===== src/rtl/aes_enc_round_engine.sv =====
// Iterative AES encryption core: one full round per clock over a 128-bit state,
// round keys fetched combinationally from an external key store via roundIdx.
module aes_enc_round_engine #(
   parameter int unsigned NUM_ROUNDS = 14
) (
   input  logic         clk,
   input  logic         rst,
   input  logic         inValid,
   output logic         inReady,
   input  logic [127:0] inData,
   output logic [3:0]   roundIdx,
   input  logic [127:0] roundKey,
   output logic         outValid,
   input  logic         outReady,
   output logic [127:0] outData,
   output logic         busy
);

   localparam logic [3:0] LAST = 4'(NUM_ROUNDS);

   // Entry 0 occupies bits [2047:2040].
   localparam logic [2047:0] SBOX = {
      128'h637c777bf26b6fc53001672bfed7ab76, 128'hca82c97dfa5947f0add4a2af9ca472c0,
      128'hb7fd9326363ff7cc34a5e5f171d83115, 128'h04c723c31896059a071280e2eb27b275,
      128'h09832c1a1b6e5aa0523bd6b329e32f84, 128'h53d100ed20fcb15b6acbbe394a4c58cf,
      128'hd0efaafb434d338545f9027f503c9fa8, 128'h51a3408f929d38f5bcb6da2110fff3d2,
      128'hcd0c13ec5f974417c4a77e3d645d1973, 128'h60814fdc222a908846eeb814de5e0bdb,
      128'he0323a0a4906245cc2d3ac629195e479, 128'he7c8376d8dd54ea96c56f4ea657aae08,
      128'hba78252e1ca6b4c6e8dd741f4bbd8b8a, 128'h703eb5664803f60e613557b986c11d9e,
      128'he1f8981169d98e949b1e87e9ce5528df, 128'h8ca1890dbfe6426841992d0fb054bb16
   };

   typedef enum logic [1:0] {IDLE, ROUND, DONE} state_t;

   state_t       fsm;
   logic [127:0] st;
   logic [3:0]   cnt;
   logic [127:0] sub_b;
   logic [127:0] shf;
   logic [127:0] mix;
   logic [127:0] round_out;
   logic         last_round;

   function automatic logic [7:0] sbox(input logic [7:0] b);
      int unsigned pos;
      pos = 32'd2040 - 32'(b) * 32'd8;
      return SBOX[pos +: 8];
   endfunction

   function automatic logic [7:0] xtime(input logic [7:0] b);
      return {b[6:0], 1'b0} ^ (b[7] ? 8'h1b : 8'h00);
   endfunction

   function automatic logic [31:0] mix_col(input logic [31:0] c);
      logic [7:0] a0, a1, a2, a3;
      {a0, a1, a2, a3} = c;
      return {xtime(a0) ^ xtime(a1) ^ a1 ^ a2 ^ a3,
              a0 ^ xtime(a1) ^ xtime(a2) ^ a2 ^ a3,
              a0 ^ a1 ^ xtime(a2) ^ xtime(a3) ^ a3,
              xtime(a0) ^ a0 ^ a1 ^ a2 ^ xtime(a3)};
   endfunction

   assign last_round = (cnt == LAST);

   // Byte k of the state sits at bits [127-8k -: 8]; column c is bytes 4c..4c+3.
   always_comb begin
      sub_b = '0;
      shf   = '0;
      mix   = '0;
      for (int unsigned i = 0; i < 16; i++)
         sub_b[127-8*i -: 8] = sbox(st[127-8*i -: 8]);
      for (int unsigned r = 0; r < 4; r++)
         for (int unsigned c = 0; c < 4; c++)
            shf[127-8*(r+4*c) -: 8] = sub_b[127-8*(r+4*((c+r)%4)) -: 8];
      for (int unsigned c = 0; c < 4; c++)
         mix[127-32*c -: 32] = mix_col(shf[127-32*c -: 32]);
      round_out = (last_round ? shf : mix) ^ roundKey;
   end

   always_ff @(posedge clk or posedge rst) begin
      if (rst) begin
         fsm      <= IDLE;
         st       <= '0;
         cnt      <= '0;
         inReady  <= 1'b1;
         outValid <= 1'b0;
         busy     <= 1'b0;
      end else begin
         case (fsm)
            IDLE: if (inValid) begin
               st      <= inData ^ roundKey;
               cnt     <= 4'd1;
               fsm     <= ROUND;
               inReady <= 1'b0;
               busy    <= 1'b1;
            end
            ROUND: begin
               st <= round_out;
               if (last_round) begin
                  cnt      <= '0;
                  fsm      <= DONE;
                  outValid <= 1'b1;
               end else begin
                  cnt <= cnt + 4'd1;
               end
            end
            DONE: if (outReady) begin
               fsm      <= IDLE;
               outValid <= 1'b0;
               busy     <= 1'b0;
               inReady  <= 1'b1;
            end
            default: fsm <= IDLE;
         endcase
      end
   end

   // The counter is zero outside ROUND, so it doubles as the key index.
   assign roundIdx = cnt;
   assign outData  = (fsm == DONE) ? st : '0;

endmodule


===== config.mk =====
export PLATFORM = ihp-sg13g2
export DESIGN_NAME = aes_enc_round_engine
export DESIGN_NICKNAME = d
export VERILOG_FILES = /design/src/rtl/aes_enc_round_engine.sv
export SDC_FILE = /design/constraint.sdc
export NUM_CORES = 2
export LEC_CHECK = 0
export BUFFER_PORTS_ARGS = -buffer_cell sg13g2_buf_2
export CAP_MARGIN = 20
export CORE_ASPECT_RATIO = 0.8
export CORE_MARGIN = 20
export CORE_UTILIZATION = 65
export CTS_BUF_LIST = sg13g2_buf_4 sg13g2_buf_8 sg13g2_buf_16
export DETAILED_ROUTE_END_ITERATION = 6
export GPL_ROUTABILITY_DRIVEN = 0
export PLACE_DENSITY = 0.82
export RECOVER_POWER = 50
export SYNTH_ARGS = -nofsm -noshare
export SYNTH_HDL_FRONTEND = slang
export SYNTH_SLANG_ARGS = --single-unit

===== constraint.sdc =====
create_clock -name clk -period 6.2 [get_ports clk]
set_clock_uncertainty 0.2 [all_clocks]
set_input_delay 0.62 -clock clk [delete_from_list [all_inputs] [get_ports clk]]
set_output_delay 0.62 -clock clk [all_outputs]
set_load 0.01 [all_outputs]

===== ihp-sg13g2_excerpts/config.mk =====
# Excerpt of ihp-sg13g2/config.mk
# A value set with ?= is a default, which the design's own settings replace.
export DONT_USE_CELLS += \
sg13g2_lgcp_1 \
sg13g2_sighold \
sg13g2_slgcp_1 \
sg13g2_dfrbp_2
export IO_PLACER_V ?= Metal2
export IO_PLACER_H ?= Metal3
export MIN_ROUTING_LAYER    ?= Metal2
export MAX_ROUTING_LAYER    ?= Metal5

===== ihp-sg13g2_excerpts/tech.lef =====
# Excerpt of ihp-sg13g2/lef/sg13g2_tech.lef
LAYER Metal2
  TYPE ROUTING ;
  DIRECTION VERTICAL ;
  PITCH 0.48 ;
  WIDTH 0.20 ;
END Metal2
LAYER Metal3
  TYPE ROUTING ;
  DIRECTION HORIZONTAL ;
  PITCH 0.42 ;
  WIDTH 0.20 ;
END Metal3
LAYER Metal4
  TYPE ROUTING ;
  DIRECTION VERTICAL ;
  PITCH 0.48 ;
  WIDTH 0.20 ;
END Metal4
LAYER Metal5
  TYPE ROUTING ;
  DIRECTION HORIZONTAL ;
  PITCH 0.42 ;
  WIDTH 0.20 ;
END Metal5
# Excerpt of ihp-sg13g2/lef/sg13g2_stdcell.lef
SITE CoreSite
  CLASS CORE ;
  SIZE 0.48 BY 3.78 ;
END CoreSite

===== ihp-sg13g2_excerpts/setRC.tcl =====
# Excerpt of ihp-sg13g2/setRC.tcl
# Resistance in kohm and capacitance in pF, per um of wire. Final timing uses extracted values instead.
set_layer_rc -layer Metal2 -resistance 2.53519E-03 -capacitance 1.69121E-04
set_layer_rc -layer Metal3 -resistance 1.54329E-03 -capacitance 1.82832E-04
set_layer_rc -layer Metal4 -resistance 6.31424E-04 -capacitance 1.66454E-04
set_layer_rc -layer Metal5 -resistance 6.84051E-04 -capacitance 8.57431E-05
set_wire_rc -signal -resistance 2.07259E-03 -capacitance 1.73072E-04
set_wire_rc -clock -resistance 2.48603E-03 -capacitance 1.44812E-04

===== ihp-sg13g2_excerpts/cells.lib =====
/* An excerpt, not the whole library; the values are those that the flow read. It holds, for a
   selection of cell families, the type with the most instances after synthesis. It also covers part
   of the worst setup path after layout. Delay tables are given for some arcs of that path, cut to
   the rows and columns near its slews and loads. Of an arc's conditions, only those that set its
   delay on the path are kept. Further tables are examples, with their first few index points only.
   Everything else is left out. */
/* ihp-sg13g2/lib/sg13g2_stdcell_typ_1p20V_25C.lib */
library (sg13g2_stdcell_typ_1p20V_25C) {
  delay_model : table_lookup;
  capacitive_load_unit (1,pf);
  leakage_power_unit : "1pW";
  time_unit : "1ns";
  voltage_unit : "1V";
  nom_temperature : 25;
  nom_voltage : 1.2;
  operating_conditions (sg13g2_stdcell_typ_1p20V_25C) {
    process : 1;
    temperature : 25;
    voltage : 1.2;
  }
  power_lut_template (POWER_7x7ds1) {
    variable_1 : input_transition_time;
    variable_2 : total_output_net_capacitance;
  }
  lu_table_template (TIMING_DELAY_7x7ds1) {
    variable_1 : input_net_transition;
    variable_2 : total_output_net_capacitance;
  }
  cell (sg13g2_a21oi_1) {
    area : 9.072;
    cell_leakage_power : 114.477;
    pin (Y) {
      direction : "output";
      function : "!((A1*A2)+B1)";
    }
    pin (A1) {
      direction : "input";
      capacitance : 0.00301392;
    }
    pin (A2) {
      direction : "input";
      capacitance : 0.00304949;
    }
    pin (B1) {
      direction : "input";
      capacitance : 0.00287829;
    }
  }
  cell (sg13g2_a221oi_1) {
    area : 14.5152;
    pin (Y) {
      direction : "output";
      function : "!((A1*A2)+(B1*B2)+C1)";
      timing () {
        related_pin : "B1";
        timing_sense : negative_unate;
        timing_type : combinational;
        when : "(A1 * !A2 * B2 * !C1)";
        cell_fall (TIMING_DELAY_7x7ds1) {
          index_1 ("0.0966, 0.174");
          index_2 ("0.001, 0.0234");
          values ( \
            "0.0772352, 0.182867", \
            "0.0973099, 0.22022" \
          );
        }
      }
    }
    pin (A1) {
      direction : "input";
      capacitance : 0.00296655;
    }
    pin (A2) {
      direction : "input";
      capacitance : 0.00300247;
    }
    pin (B1) {
      direction : "input";
      capacitance : 0.00292453;
    }
    pin (B2) {
      direction : "input";
      capacitance : 0.00302059;
    }
    pin (C1) {
      direction : "input";
      capacitance : 0.0028559;
    }
  }
  cell (sg13g2_dfrbpq_1) {
    area : 48.9888;
    pin (Q) {
      direction : "output";
      function : "IQ";
      timing () {
        related_pin : "CLK";
        timing_sense : non_unate;
        timing_type : rising_edge;
        cell_rise (TIMING_DELAY_7x7ds1) {
          index_1 ("0.0186, 0.0966");
          index_2 ("0.001, 0.0234, 0.039");
          values ( \
            "0.156312, 0.221556, 0.264872", \
            "0.193883, 0.259702, 0.303134" \
          );
        }
      }
    }
    pin (CLK) {
      direction : "input";
      capacitance : 0.00276968;
    }
    pin (D) {
      direction : "input";
      capacitance : 0.00141962;
    }
    pin (RESET_B) {
      direction : "input";
      capacitance : 0.00508666;
    }
    ff (IQ,IQN) {
      clear : "RESET_B'";
      clocked_on : "CLK";
      next_state : "D";
    }
  }
  cell (sg13g2_nand2b_1) {
    area : 9.072;
    pin (Y) {
      direction : "output";
      function : "!(!A_N*B)";
      timing () {
        related_pin : "B";
        timing_sense : negative_unate;
        timing_type : combinational;
        cell_fall (TIMING_DELAY_7x7ds1) {
          index_1 ("0.0966, 0.174");
          index_2 ("0.039, 0.0648");
          values ( \
            "0.232847, 0.338875", \
            "0.266945, 0.37446" \
          );
        }
      }
    }
    pin (A_N) {
      direction : "input";
      capacitance : 0.00224218;
    }
    pin (B) {
      direction : "input";
      capacitance : 0.00302537;
    }
  }
  cell (sg13g2_nor2_1) {
    area : 7.2576;
    cell_leakage_power : 82.9235;
    pin (Y) {
      direction : "output";
      function : "!(A+B)";
    }
    pin (A) {
      direction : "input";
      capacitance : 0.00304068;
    }
    pin (B) {
      direction : "input";
      capacitance : 0.00291906;
    }
  }
  cell (sg13g2_o21ai_1) {
    area : 9.072;
    cell_leakage_power : 126.64;
    pin (Y) {
      direction : "output";
      function : "!((A1+A2)*B1)";
      internal_power () {
        related_pin : "B1";
        rise_power (POWER_7x7ds1) {
          index_1 ("0.0186, 0.0966");
          index_2 ("0.001, 0.0234, 0.039");
          values ( \
            "0.00172614, 0.00224959, 0.00224182", \
            "0.00156982, 0.00200902, 0.00204874" \
          );
        }
      }
    }
    pin (A1) {
      direction : "input";
      capacitance : 0.00337155;
    }
    pin (A2) {
      direction : "input";
      capacitance : 0.0033406;
    }
    pin (B1) {
      direction : "input";
      capacitance : 0.00320963;
    }
  }
  cell (sg13g2_xnor2_1) {
    area : 14.5152;
    pin (Y) {
      direction : "output";
      function : "!(A^B)";
      timing () {
        related_pin : "B";
        timing_sense : positive_unate;
        timing_type : combinational;
        when : "A";
        cell_fall (TIMING_DELAY_7x7ds1) {
          index_1 ("0.0186, 0.0966, 0.174");
          index_2 ("0.001, 0.0234");
          values ( \
            "0.0719399, 0.16319", \
            "0.103958, 0.197621", \
            "0.124748, 0.219568" \
          );
        }
      }
    }
    pin (A) {
      direction : "input";
      capacitance : 0.00562179;
    }
    pin (B) {
      direction : "input";
      capacitance : 0.00508831;
    }
  }
}

# Yosys cells after proc, flatten, opt, wreduce, memory -nomap -nowiden

Index checks and enable logic that the tools add are counted.

$add $sub $neg: 17
Equality and inequality tests: 6
Shift-type cells: 16
Mux-type cells: 35
Bitwise operators: 82
Reductions and logical operators: 8

Operators with widths:

| operator                     | count |
|---|---|
| $shiftx A2048 B33 Y8 const A | 16 |
| $xor A8 B8 Y8                | 64 |
| $mux W128                    | 3 |
| $pmux W128 S2                | 1 |
| $xor A128 B128 Y128          | 2 |
| $sub A11 B11 Y12 const A     | 16 |
| $xor A8 B5 Y8                | 16 |
| $mux W5                      | 16 |
| $reduce_and A3 Y1            | 3 |
| $mux W4                      | 2 |
| $pmux W4 S2                  | 1 |
| $mux W2                      | 3 |
| $ne A2 B2 Y1 const B         | 3 |
| $pmux W1 S2                  | 3 |
| $pmux W2 S3                  | 1 |
| $reduce_bool A2 Y1           | 3 |
| $mux W1                      | 5 |
| $add A4 B1 Y4 const B        | 1 |
| $eq A4 B4 Y1 const B         | 1 |
| $eq A2 B1 Y1 const B         | 1 |
| $eq A2 B2 Y1 const B         | 1 |
| $logic_not A2 Y1             | 1 |
| $reduce_and A2 Y1            | 1 |

Register bits after elaboration: 137
Input bits: 260
Logic and storage cells: 170

# Logic depth before layout (Yosys ltp)

Depth in word-level cells: 11
Depth in mapped cells: 19
Depth with buffers taken out: 12

# Least setup slack after synthesis

OpenSTA, ideal clock, no wires.

Path kind: register to register
Start point: register st[67]
End point: register st[44]
Library setup time: 0.120 ns
Data arrival time: 1.924 ns
Data required time: 5.880 ns
Setup slack: 3.956 ns
Cell stages (with the launch flop): 17
Path buffers: 4
Period minus slack after synthesis: 2.244 ns
Cell sequence: dfrbpq_1 -> buf_4 -> buf_16 -> and2_1 -> buf_4 -> a221oi_1 -> o21ai_1 -> a21o_1 -> a221oi_1 -> or3_1 -> buf_8 -> xor2_1 -> xnor2_1 -> xnor2_1 -> mux2_1 -> mux2_1 -> nand2_1

Longest elaborated chain between the ends: 9

Ends and longest elaborated chain:

| what                   | line | RTL |
|---|---|---|
| start, declared        | 36   | `logic [127:0] st;` |
| start signal, assigned | 91   | `st <= inData ^ roundKey;` |
| start signal, assigned | 98   | `st <= round_out;` |
| $sub A11 B11 Y12 *     | 46   | `pos = 32'd2040 - 32'(b) * 32'd8;` |
| $shiftx A2048 B33 Y8 * | 47   | `return SBOX[pos +: 8];` |
| $mux W5                | 51   | `return {b[6:0], 1'b0} ^ (b[7] ? 8'h1b : 8'h00);` |
| $xor A8 B5 Y8          | 51   |  |
| $xor A8 B8 Y8          | 59   | `a0 ^ a1 ^ xtime(a2) ^ xtime(a3) ^ a3,` |
| $xor A8 B8 Y8 *        | 59   |  |
| $mux W128 *            | 77   | `round_out = (last_round ? shf : mix) ^ roundKey;` |
| $xor A128 B128 Y128 *  | 77   |  |
| $pmux W128 S2 *        | 89   | `case (fsm)` |

Mark *: on every way between the ends. The rest lies on a longest branch, timed or not.
A chain may end at the register's enable or synchronous reset.

# Final worst setup path

Start point: register st[113]
End point: register st[10]

Longest elaborated chain between the ends: 9

Ends and longest elaborated chain:

| what                       | line |
|---|---|
| $sub A11 B11 Y12           | 46 |
| $shiftx A2048 B33 Y8       | 47 |
| $xor A8 B8 Y8 (4 in a row) | 59 |
| $mux W128                  | 77 |
| $xor A128 B128 Y128        | 77 |
| $pmux W128 S2              | 89 |

No other way between the ends.

# Use of the excerpt's cells after synthesis

Instances and area:

| library cell     | count | area of all instances (µm²) |
|---|---|---|
| o21ai_1          | 1939  | 17590.6 |
| a21oi_1          | 1189  | 10786.6 |
| nor2_1           | 1018  | 7388.2 |
| a221oi_1         | 600   | 8709.1 |
| nand2b_1         | 468   | 4245.7 |
| xnor2_1          | 378   | 5486.7 |
| dfrbpq_1         | 137   | 6711.5 |
| other types (35) | 6757  | 77141.0 |
| all cells        | 12486 | 138059.4 |

# Slew, load and delay along the final worst setup path

Extracted parasitics: loads include the wires, and delays are computed at the effective capacitance, not at the whole load.

Path kind: register to register
Clock arrival at the launching flip-flop: 0.3683 ns

Arc by arc:

| library cell | arc      | transitions  | wire delay to the input (ns) | slew at the input (ns) | fanout | output load (pF) | arc delay (ns) | output arrival (ns) |
|---|---|---|---|---|---|---|---|---|
| dfrbpq_1     | CLK to Q | rise to rise | 0.0000                       | 0.0204                 | 4      | 0.0228           | 0.2200         | 0.5883 |
| buf_1        | A to X   | rise to rise | 0.0009                       | 0.0992                 | 8      | 0.0414           | 0.1969         | 0.7861 |
| buf_1        | A to X   | rise to rise | 0.0009                       | 0.1745                 | 8      | 0.0415           | 0.2176         | 1.0046 |
| buf_1        | A to X   | rise to rise | 0.0074                       | 0.1757                 | 8      | 0.0367           | 0.2055         | 1.2174 |
| buf_1        | A to X   | rise to rise | 0.0023                       | 0.1558                 | 8      | 0.0362           | 0.1993         | 1.4190 |
| buf_1        | A to X   | rise to rise | 0.0036                       | 0.1538                 | 8      | 0.0380           | 0.2032         | 1.6259 |
| nand2b_1     | B to Y   | rise to fall | 0.0046                       | 0.1611                 | 8      | 0.0496           | 0.3029         | 1.9334 |
| o21ai_1      | A2 to Y  | fall to rise | 0.0025                       | 0.2936                 | 1      | 0.0064           | 0.1806         | 2.1164 |
| a221oi_1     | B1 to Y  | rise to fall | 0.0003                       | 0.1355                 | 1      | 0.0048           | 0.1069         | 2.2235 |
| a21o_1       | B1 to X  | fall to fall | 0.0003                       | 0.0848                 | 1      | 0.0036           | 0.1252         | 2.3491 |
| a22oi_1      | A2 to Y  | fall to rise | 0.0003                       | 0.0304                 | 1      | 0.0190           | 0.1703         | 2.5196 |
| a21oi_2      | A2 to Y  | rise to fall | 0.0023                       | 0.1922                 | 4      | 0.0564           | 0.2310         | 2.7529 |
| xnor2_1      | A to Y   | fall to rise | 0.0071                       | 0.1887                 | 4      | 0.0240           | 0.2541         | 3.0141 |
| xnor2_1      | A to Y   | rise to fall | 0.0011                       | 0.3180                 | 1      | 0.0062           | 0.1528         | 3.1680 |
| xnor2_1      | B to Y   | fall to fall | 0.0005                       | 0.0861                 | 1      | 0.0097           | 0.1355         | 3.3040 |
| a221oi_1     | B2 to Y  | fall to rise | 0.0007                       | 0.1005                 | 1      | 0.0306           | 0.4013         | 3.7060 |
| xor2_1       | B to X   | rise to fall | 0.0027                       | 0.4346                 | 1      | 0.0070           | 0.1716         | 3.8802 |
| o21ai_1      | A2 to Y  | fall to rise | 0.0004                       | 0.1235                 | 1      | 0.0030           | 0.1105         | 3.9911 |

Data arrival time: 3.9913 ns
Data required time: 6.2256 ns
Setup slack: 2.2343 ns

==> flow_summary.ini <==
[outcome]
status = finished, violations left
violations = design-rule violations, max-fanout violations

[layout]
fin_nets = 12836
synthToLayoutAreaGrowth_pct = -8.90
stdcell_count = 12584
drive_gt1_share_pct = 4.52
fin_util_pct = 59.8

[floorplanning]
dieWidth_um = 555
ios = 395
die-height_um = 452
num_rows = 108
taps = 0
dieArea_um2 = 251000
start_util_pct = 65.7
design.core.area_um2 = 210000

[logic_synthesis]
synth_compound_area_share_pct = 34.5
synth_area_leaders = o21ai_1, buf_8, a21oi_1
synth_fp_nets = 12746
synthFlopType = dfrbpq_1
synth.area.mux_share_pct = 1.60
syn_area_um2 = 138000
netlist_top_cells_count = o21ai_1, a21oi_1, nor2_1
yosysWarnings = 1
synth_xor_area_share_pct = 5.82
yosys.area_share.simple_pct = 29.6
netlist.area_leader.share_pct = 12.7
yosysUniqueCellTypes = 42
synth-seq-cells = 137
synth_seq_area_share_pct = 4.86
synth_comb_area_leader = compound AO/OA/AOI/OAI gates
syn_area_per_cell_um2 = 11.1
synth_top_cell_by_area = o21ai_1
syn_inst = 12486
synth_most_common_cell = o21ai_1

[detailed_routing]
first_iter_violations = 18390
dr.pass1.iters = 7
metal3_length_mm = 200
vias = 107697
drt_wl_total_mm = 483
ant_nets = 0
drt-metal2-wl_mm = 146
avgViaCountPerCell = 8.56
drc = 6
post_drt_wl_per_cell_um = 38.4
wl_metal4_mm = 98.8

[clock_network]
cts_tree = done
ctsRootBufferMaster = buf_16
clock-sinks = 137
clkLatencyLatePin_ps = 370
path_clk_slew_ps = 20
cts_setup_buffers = 0
ctsHoldBuffers = 0
cts_buffer_depth = 3
cts_resized = 0
cts_buffers = 49
htree_levels = 5

[critical_path]
r2r_slack_ps = 2230
endpoint_kind = flip-flop
r2r_cells = 17
r2r-end = st[10]$_DFFE_PP0P_
cp-start-kind = flip-flop
r2r_start = st[113]$_DFFE_PP0P_
path_class = reg2reg
cp_data_required_time_ps = 6230
path_max_fanout = 8
critPathArrivalTime_ps = 3990

[placement]
dp_hpwl_mm = 392
place_inst = 12525
portBuffers = 394

[global_route]
track_usage_pct = 23.4
grt_pass1_vias = 95770
grt_max_degree = 17
grt_overflow_total = 0
grt_pass1_wl_mm = 703
antenna_found_initial = 1

[timing]
min_period_ps = 3970
hold_slack_ps = 83.6
rsz0062_at_grt = false
fin_tns_setup_ps = 0
drv_slew = 0
finalHoldViolations = 0
fanout_violations = 1
relSlewSlack_pct = 62.3
period_share_pct = 64.0
max_freq_ghz = 0.252
tightestPinTransition_ps = 945
setup-violations-final = 0

[job]
maxCapViolCount = 0

[min_path]
hold_depth = 2
worstHoldEndpoint = st[32]$_DFFE_PP0P_
hold_path_class = reg2reg
min_from = st[32]$_DFFE_PP0P_
[worst max-delay path, stage by stage, from the launching register on]
cell and delay [ps]:
dfrbpq_1 220, buf_1 200, buf_1 220, buf_1 210, buf_1 200, buf_1 200, nand2b_1 300, o21ai_1 180
a221oi_1 110, a21o_1 130, a22oi_1 170, a21oi_2 230, xnor2_1 250, xnor2_1 150, xnor2_1 140, a221oi_1 400
xor2_1 170, o21ai_1 110
[layer usage]
layer	up-vias	GRT usage (%)	share of wire, %
Metal1	43953	-	-
Metal3	15175	37.2	41
Metal4	3169	7.72	20
Metal5	-	4.23	8.0
Metal2	45400	45.6	30
[through the flow]
| step | instance area (um2) | worst slack (ps) |
|---|---|---|
| after CTS | 126000 | 2440 |
| after global placement | 124000 | 2640 |
| final | 126000 | 2230 |
| after floorplan | 138000 | 2830 |
| after global routing | 126000 | 2140 |
| after detailed placement | 124000 | 2510 |
[cells by family (layout without fill, tap and decap cells)]
| kind of cell | count (synthesis) | after routing |
|---|---|---|
| buffers and inverters | 2379 | 2476 |
| XOR/XNOR | 554 | 554 |
| other | 0 | 1 |
| flip-flops | 137 | 137 |
| AO/OA/AOI/OAI | 4649 | 4649 |
| multiplexers | 116 | 116 |
| AND/OR/NAND/NOR | 4651 | 4651 |
[placed cells by master, fill, tap and decap left out, drive strengths merged, types with 129 or more instances in the layout]
master	synthesis	routed
buf	2223	2311
o21ai	1939	1939
a21oi	1201	1201
nor2	1062	1062
nand2	951	951
a22oi	626	626
a221oi	600	600
nand2b	476	476
nand3	429	429
nor2b	401	401
xnor2	378	378
nor3	312	312
a21o	283	283
or2	215	215
and2	215	215
xor2	176	176
inv	156	165
dfrbpq	137	137
nand3b	130	130
nand4	129	129
[sequential cells by signal, indices dropped and copies added, names as in the netlist]
signal / flops
st: 128
roundIdx: 4
fsm: 2
busy: 1
inReady: 1
outValid: 1
[cell type report]
type / instances / area [um2]
Antenna cell: 1 / 5.44
Clock buffer: 49 / 2220
Clock inverter: 9 / 49.0
Fill cell: 11972 / 84500
Inverter: 156 / 940
Multi-Input combinational cell: 9970 / 98800
Sequential cell: 137 / 6710
Timing Repair Buffer: 2262 / 17000
[worst max path at each step]
stage	start	end	slack (ps)	cells after the start
2_1_floorplan	rst	busy$_DFFE_PP0P_	2830	1
3_3_place_gp	st[11]$_DFFE_PP0P_	st[83]$_DFFE_PP0P_	2640	16
6_report	st[113]$_DFFE_PP0P_	st[10]$_DFFE_PP0P_	2230	17
3_5_place_dp	st[51]$_DFFE_PP0P_	st[71]$_DFFE_PP0P_	2510	15
5_1_grt	st[105]$_DFFE_PP0P_	st[63]$_DFFE_PP0P_	2140	16
4_1_cts	st[11]$_DFFE_PP0P_	st[91]$_DFFE_PP0P_	2440	16
Power is not shown: default switching activity piles up to over one toggle a cycle in this logic, so the estimate is an artifact.
